### src/rtl/key_param_pkg.sv
// Shared types and constants for the key-driven parameter controller.
package key_param_pkg;

  localparam int unsigned CH_SEL_W = 4;

  typedef enum logic [1:0] {
    StIdle,
    StHold,
    StRepeat
  } hold_state_e;

  // Counter width able to hold values 0..n-1.
  function automatic int unsigned cnt_w(input int unsigned n);
    return (n < 2) ? 1 : $clog2(n);
  endfunction

endpackage

### src/rtl/key_debounce.sv
// One key: 2-FF synchroniser, debouncer, press pulse and hold/auto-repeat FSM.
module key_debounce
  import key_param_pkg::*;
#(
  parameter int unsigned DEB_CNT   = 200,
  parameter int unsigned LONG_CNT  = 1000,
  parameter int unsigned REP_CNT   = 250,
  parameter bit          REPEAT_EN = 1'b1
) (
  input  logic clk,
  input  logic reset,
  input  logic key_n_i,
  output logic evt_o
);

  localparam int unsigned DbW = cnt_w(DEB_CNT);
  localparam int unsigned HdW = cnt_w((LONG_CNT > REP_CNT) ? LONG_CNT : REP_CNT);

  logic [1:0]     sync_q, sync_d;
  logic           deb_q, deb_d;
  logic [DbW-1:0] deb_cnt_q, deb_cnt_d;
  hold_state_e    state_q, state_d;
  logic [HdW-1:0] hold_cnt_q, hold_cnt_d;
  logic           evt_q, evt_d;
  logic           press;

  always_comb begin
    // Internal level convention: 1 = pressed.
    sync_d    = {sync_q[0], ~key_n_i};
    deb_d     = deb_q;
    deb_cnt_d = '0;
    if (sync_q[1] != deb_q) begin
      if (deb_cnt_q == DbW'(DEB_CNT - 1)) begin
        deb_d = sync_q[1];
      end else begin
        deb_cnt_d = deb_cnt_q + 1'b1;
      end
    end
    press = deb_d & ~deb_q;

    state_d    = state_q;
    hold_cnt_d = hold_cnt_q;
    evt_d      = 1'b0;
    if (!deb_d) begin
      state_d    = StIdle;
      hold_cnt_d = '0;
    end else begin
      case (state_q)
        StIdle: begin
          if (press) begin
            state_d    = StHold;
            hold_cnt_d = '0;
            evt_d      = 1'b1;
          end
        end
        StHold: begin
          if (REPEAT_EN) begin
            if (hold_cnt_q == HdW'(LONG_CNT - 1)) begin
              state_d    = StRepeat;
              hold_cnt_d = '0;
              evt_d      = 1'b1;
            end else begin
              hold_cnt_d = hold_cnt_q + 1'b1;
            end
          end
        end
        StRepeat: begin
          if (hold_cnt_q == HdW'(REP_CNT - 1)) begin
            hold_cnt_d = '0;
            evt_d      = 1'b1;
          end else begin
            hold_cnt_d = hold_cnt_q + 1'b1;
          end
        end
        default: state_d = StIdle;
      endcase
    end
  end

  always_ff @(posedge clk) begin
    if (reset) begin
      sync_q     <= '0;
      deb_q      <= 1'b0;
      deb_cnt_q  <= '0;
      state_q    <= StIdle;
      hold_cnt_q <= '0;
      evt_q      <= 1'b0;
    end else begin
      sync_q     <= sync_d;
      deb_q      <= deb_d;
      deb_cnt_q  <= deb_cnt_d;
      state_q    <= state_d;
      hold_cnt_q <= hold_cnt_d;
      evt_q      <= evt_d;
    end
  end

  assign evt_o = evt_q;

endmodule

### src/rtl/key_param_ctrl.sv
// Three-key parameter editor: select channel, step its value up/down with limits.
module key_param_ctrl
  import key_param_pkg::*;
#(
  parameter int unsigned         N_CH     = 5,
  parameter int unsigned         W        = 11,
  parameter int unsigned         DEB_CNT  = 200,
  parameter int unsigned         LONG_CNT = 1000,
  parameter int unsigned         REP_CNT  = 250,
  parameter logic [N_CH*W-1:0]   MIN_V    = '0,
  parameter logic [N_CH*W-1:0]   MAX_V    = '1,
  parameter logic [N_CH*W-1:0]   STEP_V   = {N_CH{W'(1)}},
  parameter logic [N_CH*W-1:0]   INIT_V   = '0,
  parameter logic [N_CH-1:0]     WRAP     = '0
) (
  input  logic                clk,
  input  logic                reset,
  input  logic                key_sel,
  input  logic                key_inc,
  input  logic                key_dec,
  output logic [N_CH*W-1:0]   param_bus,
  output logic [CH_SEL_W-1:0] ch_sel,
  output logic [W-1:0]        disp_data,
  output logic                upd
);

  logic ev_sel, ev_inc, ev_dec;

  key_debounce #(
    .DEB_CNT(DEB_CNT), .LONG_CNT(LONG_CNT), .REP_CNT(REP_CNT), .REPEAT_EN(1'b0)
  ) u_sel (.clk(clk), .reset(reset), .key_n_i(key_sel), .evt_o(ev_sel));

  key_debounce #(
    .DEB_CNT(DEB_CNT), .LONG_CNT(LONG_CNT), .REP_CNT(REP_CNT), .REPEAT_EN(1'b1)
  ) u_inc (.clk(clk), .reset(reset), .key_n_i(key_inc), .evt_o(ev_inc));

  key_debounce #(
    .DEB_CNT(DEB_CNT), .LONG_CNT(LONG_CNT), .REP_CNT(REP_CNT), .REPEAT_EN(1'b1)
  ) u_dec (.clk(clk), .reset(reset), .key_n_i(key_dec), .evt_o(ev_dec));

  logic [W-1:0]        val_q [N_CH];
  logic [W-1:0]        val_d [N_CH];
  logic [CH_SEL_W-1:0] ch_q, ch_d;
  logic                chg_q, chg_d;
  logic [W-1:0]        disp_q;
  logic                upd_q;

  logic [W-1:0] cur, cur_min, cur_max, cur_step, inc_v, dec_v, new_v;
  logic         cur_wrap;
  logic [W:0]   sum;

  always_comb begin
    cur      = '0;
    cur_min  = '0;
    cur_max  = '0;
    cur_step = '0;
    cur_wrap = 1'b0;
    for (int i = 0; i < N_CH; i++) begin
      if (ch_q == CH_SEL_W'(i)) begin
        cur      = val_q[i];
        cur_min  = MIN_V[i*W +: W];
        cur_max  = MAX_V[i*W +: W];
        cur_step = STEP_V[i*W +: W];
        cur_wrap = WRAP[i];
      end
    end

    // Extra bit keeps the overflow visible to the limit compare.
    sum   = {1'b0, cur} + {1'b0, cur_step};
    inc_v = (sum > {1'b0, cur_max}) ? (cur_wrap ? cur_min : cur_max) : sum[W-1:0];
    dec_v = ({1'b0, cur} < ({1'b0, cur_min} + {1'b0, cur_step})) ?
            (cur_wrap ? cur_max : cur_min) : (cur - cur_step);

    new_v = cur;
    ch_d  = ch_q;
    if (ev_sel) begin
      ch_d = (ch_q == CH_SEL_W'(N_CH - 1)) ? '0 : ch_q + 1'b1;
    end else if (ev_inc && !ev_dec) begin
      new_v = inc_v;
    end else if (ev_dec && !ev_inc) begin
      new_v = dec_v;
    end

    val_d = val_q;
    for (int i = 0; i < N_CH; i++) begin
      if (ch_q == CH_SEL_W'(i)) begin
        val_d[i] = new_v;
      end
    end

    // A saturated no-op leaves new_v == cur and so raises no update.
    chg_d = (ch_d != ch_q) || (new_v != cur);
  end

  always_ff @(posedge clk) begin
    if (reset) begin
      for (int i = 0; i < N_CH; i++) begin
        val_q[i] <= INIT_V[i*W +: W];
      end
      ch_q   <= '0;
      chg_q  <= 1'b0;
      disp_q <= INIT_V[W-1:0];
      upd_q  <= 1'b0;
    end else begin
      val_q  <= val_d;
      ch_q   <= ch_d;
      chg_q  <= chg_d;
      disp_q <= cur;
      upd_q  <= chg_q;
    end
  end

  always_comb begin
    param_bus = '0;
    for (int i = 0; i < N_CH; i++) begin
      param_bus[i*W +: W] = val_q[i];
    end
  end

  assign ch_sel    = ch_q;
  assign disp_data = disp_q;
  assign upd       = upd_q;

endmodule
### config.mk
export PLATFORM = ihp-sg13g2
export DESIGN_NAME = key_param_ctrl
export DESIGN_NICKNAME = d
export VERILOG_FILES = /design/src/rtl/key_param_pkg.sv /design/src/rtl/key_debounce.sv /design/src/rtl/key_param_ctrl.sv
export SDC_FILE = /design/constraint.sdc
export NUM_CORES = 1
export LEC_CHECK = 0
export ABC_CLOCK_PERIOD_IN_PS = 3960
export BUFFER_PORTS_ARGS = -buffer_cell sg13g2_buf_1
export CORE_MARGIN = 25
export CORE_UTILIZATION = 55
export CTS_BUF_LIST = sg13g2_buf_8
export CTS_CLUSTER_DIAMETER = 40
export DETAILED_ROUTE_END_ITERATION = 16
export PLACE_DENSITY = 0.79
export SLEW_MARGIN = 15
export SYNTH_ARGS = -nofsm -noshare
export SYNTH_HDL_FRONTEND = slang
export SYNTH_SLANG_ARGS = --single-unit
export TNS_END_PERCENT = 10
### constraint.sdc
create_clock -name clk -period 3.96 [get_ports clk]
set_input_delay 0.99 -clock clk [delete_from_list [all_inputs] [get_ports clk]]
set_output_delay 0.99 -clock clk [all_outputs]
set_load 0.02 [all_outputs]
==> results.json <==
{
  "status": "complete, but fails checks",
  "violations": "max-fanout violations",
  "synth.distinct_cells": 36,
  "diodes": 0,
  "vias": 6612,
  "combPwrFrac": 0.010,
  "p_per_area_nw_per_um2": 201,
  "num_io_pins": 76,
  "irDropWorstVdd_mv": 5.06,
  "htreeDepth": 5,
  "intPower_w": 0.00274,
  "wl_per_cell_um": 24.9,
  "clkTransAtPathRegs_ns": 0.02,
  "rsz0062_at_grt": "false",
  "ant_nets": 0,
  "maxSlewViolCount": 0,
  "synth_seq_area_share": 0.480,
  "dpl-instance-area_um2": 14700,
  "p_switching_w": 0.000467,
  "slew_headroom": 0.754,
  "syn_area_um2": 13600,
  "critPathMaxFanout": 8,
  "worstSkewPairLatency_ns": 0.30,
  "synthFlopType": "dfrbpq_1",
  "seqPwrFrac": 0.570,
  "synth-seq-cells": 133,
  "wl_metal3_um": 11600,
  "initial_core_util": 0.559,
  "nFillCells": 1251,
  "worstMarginPinSlew_ns": 0.616,
  "yosys.area_share.simple": 0.257,
  "holdPathStages": 1,
  "worstHoldPathType": "flop to flop",
  "wl_metal4_um": 1560,
  "final-setup-viol-count": 0,
  "max_freq_mhz": 360,
  "arrival_ns": 2.94,
  "tns_ns": 0,
  "fin_hold_ws_ns": 0.255,
  "cts_tree": "done",
  "grt_pass1_wl_um": 43000,
  "grt_max_degree": 17,
  "routed.top_layer": "Metal5",
  "metal2_length_um": 13900,
  "root_buffer": "buf_8",
  "layout-drive-gt1-share": 0.0651,
  "grt_antenna_before_repair": 0,
  "cts.hold.buffers_added": 0,
  "ys.warnings.count": 1,
  "rr_endpoint": "param_bus[41]",
  "die_h_um": 207,
  "muxShareOfSynthArea": 0.0361,
  "grt_pass1_vias": 6521,
  "die_w_um": 207,
  "dieArea_um2": 42900,
  "cts_made_buffers": 49,
  "syn_area_per_cell_um2": 16.0,
  "end_kind": "flop",
  "fin_cells": 1090,
  "clockPowerShare": 0.420,
  "timing.final.crit_share": 0.701,
  "area_growth_pct": 17.4,
  "coreArea_um2": 24300,
  "synth_xor_area_frac": 0.0471,
  "final_area_um2": 15900,
  "clock-skew-final_ns": 0.00727,
  "synth_compound_area_frac": 0.120,
  "postSynthCellCount": 847,
  "finalCriticalPeriod_ns": 2.78,
  "p_leak_nw": 591,
  "post-place-cells": 1036,
  "viasPerCell": 6.07,
  "p_sw_frac": 0.146,
  "nets": 1092,
  "num_rows": 41,
  "reg2reg_depth": 10,
  "critical_path_class": "flop to flop",
  "portBuffers": 75,
  "clk_path_buf_depth": 3,
  "cap_violations": 0,
  "r2r_slack_ns": 1.18,
  "wirelength_um": 27100,
  "clock-sinks": 133,
  "drt_iter0_markers": 392,
  "cts_resized": 0,
  "place.gp.congestion": 0.548,
  "cp_data_required_time_ns": 4.13,
  "r2r-start": "ch_sel[1]",
  "taps": 0,
  "drcViolationCount": 0,
  "hold_viol": 0,
  "first_pass_iters": 4,
  "hpwlAfterDp_um": 20800,
  "grt_usage": 0.0868,
  "post-cts-setup-buffers": 0,
  "hold_path_end": "u_dec.sync_q[1]",
  "hp-start": "u_dec.sync_q[0]",
  "synth_comb_area_leader": "simple AND/OR/NAND/NOR gates",
  "crit_path_start_kind": "flop",
  "overflow": 0,
  "drv_fanout": 1
}
[metrics by stage]
step                total power (W)  worst slack, ns   util
detailed placement          0.00187             1.31  0.608
global route                0.00329             1.03  0.657
finish                      0.00320             1.18  0.657
floorplan                   0.00186             2.17      -
CTS                         0.00321             1.31  0.657
global placement            0.00187             1.40  0.608
[synth_stat cells, types with 6 or more instances]
cell type	count	area share
dfrbpq_1	133	0.48
nor2_1	108	0.058
nand2_1	76	0.041
a21oi_1	66	0.044
o21ai_1	66	0.044
buf_1	43	0.023
nand3_1	38	0.025
nor3_1	31	0.021
mux2_1	27	0.036
nor2b_1	23	0.015
xnor2_1	23	0.025
xor2_1	21	0.022
inv_1	20	0.0080
nand2b_1	18	0.012
a221oi_1	13	0.014
and2_1	13	0.0087
and3_1	13	0.012
nand4_1	13	0.010
buf_2	11	0.0074
nor4_1	11	0.0088
a21o_1	10	0.0094
a22oi_1	10	0.0080
nand3b_1	10	0.0094
buf_4	8	0.0086
and3_2	7	0.0066
buf_8	7	0.012
nor4_2	6	0.0096
[routing by layer]
layer | track usage | vias up
Metal5 | 0.000493 | -
Metal4 | 0.00394 | 8
Metal3 | 0.130 | 257
Metal2 | 0.223 | 2969
Metal1 | - | 3378
[kinds of logic (layout without fill, tap and decap cells)]
| kind of cell | after synthesis | after routing |
|---|---|---|
| AND/OR/NAND/NOR | 388 | 388 |
| multiplexers | 27 | 27 |
| other | 1 | 133 |
| buffers and inverters | 89 | 200 |
| AO/OA/AOI/OAI | 165 | 165 |
| XOR/XNOR | 44 | 44 |
| flip-flops | 133 | 133 |
[power groups by stage]
stage | clock, W | sequential, W | combinational [W]
final | 0.00135 | 0.00183 | 0.0000326
after global routing | 0.00143 | 0.00183 | 0.0000380
after CTS | 0.00136 | 0.00183 | 0.0000302
after detailed placement | 0 | 0.00184 | 0.0000301
after global placement | 0 | 0.00184 | 0.0000297
after floorplan | 0 | 0.00184 | 0.0000240
[worst max path at each step]
| stage | end | startpoint | slack, ns |
|---|---|---|---|
| after detailed placement | param_bus[41] | ch_sel[1] | 1.31 |
| after CTS | param_bus[41] | ch_sel[1] | 1.31 |
| after floorplan | param_bus[16] | reset | 2.17 |
| final | param_bus[41] | ch_sel[1] | 1.18 |
| after global routing | param_bus[41] | ch_sel[1] | 1.03 |
| after global placement | param_bus[19] | ch_sel[0] | 1.40 |
[layout by cell type (no fill, tap or decap), drive strengths merged, types with 3 or more instances in the layout]
| cell | netlist | layout |
|---|---|---|
| xnor2 | 23 | 23 |
| inv | 20 | 25 |
| nand2b | 18 | 18 |
| nor3 | 35 | 35 |
| buf | 69 | 175 |
| a21o | 10 | 10 |
| nor4 | 17 | 17 |
| and3 | 20 | 20 |
| and4 | 3 | 3 |
| xor2 | 21 | 21 |
| nor2b | 25 | 25 |
| mux2 | 27 | 27 |
| a221oi | 13 | 13 |
| a22oi | 10 | 10 |
| or2 | 4 | 4 |
| nand2 | 77 | 77 |
| and2 | 13 | 13 |
| o21ai | 66 | 66 |
| tiehi | 1 | 133 |
| nand3b | 10 | 10 |
| nor2 | 110 | 110 |
| nand4 | 13 | 13 |
| a21oi | 66 | 66 |
| dfrbpq | 133 | 133 |
| or3 | 4 | 4 |
| nand3 | 38 | 38 |
[cell type report]
type,instances,area (µm²),area share
sequential,133,6520,0.409
multi-input combinational,624,6240,0.392
inverter,20,109,0.00683
tie,133,965,0.0606
clock inverter,5,27.2,0.00171
timing repair buffer,126,914,0.0574
clock buffer,49,1160,0.0726
[critical path, cell delays in order, from the launching register on]
cell	delay, ns
dfrbpq_1	0.25
nor2b_2	0.11
and2_1	0.18
buf_1	0.16
buf_1	0.16
a221oi_1	0.55
nand2_1	0.44
nor4_2	0.26
a21oi_1	0.16
a22oi_1	0.25
o21ai_1	0.13
[flip-flops by register name (all words and copies together), names as in the netlist, 2 cells and up]
register          cells
param_bus            55
disp_data            11
u_dec.hold_cnt_q     10
u_inc.hold_cnt_q     10
u_dec.deb_cnt_q       8
u_inc.deb_cnt_q       8
u_sel.deb_cnt_q       8
ch_sel                4
u_dec.state_q         2
u_dec.sync_q          2
u_inc.state_q         2
u_inc.sync_q          2
u_sel.sync_q          2
No activity file was read; power rests on OpenSTA's default activity.
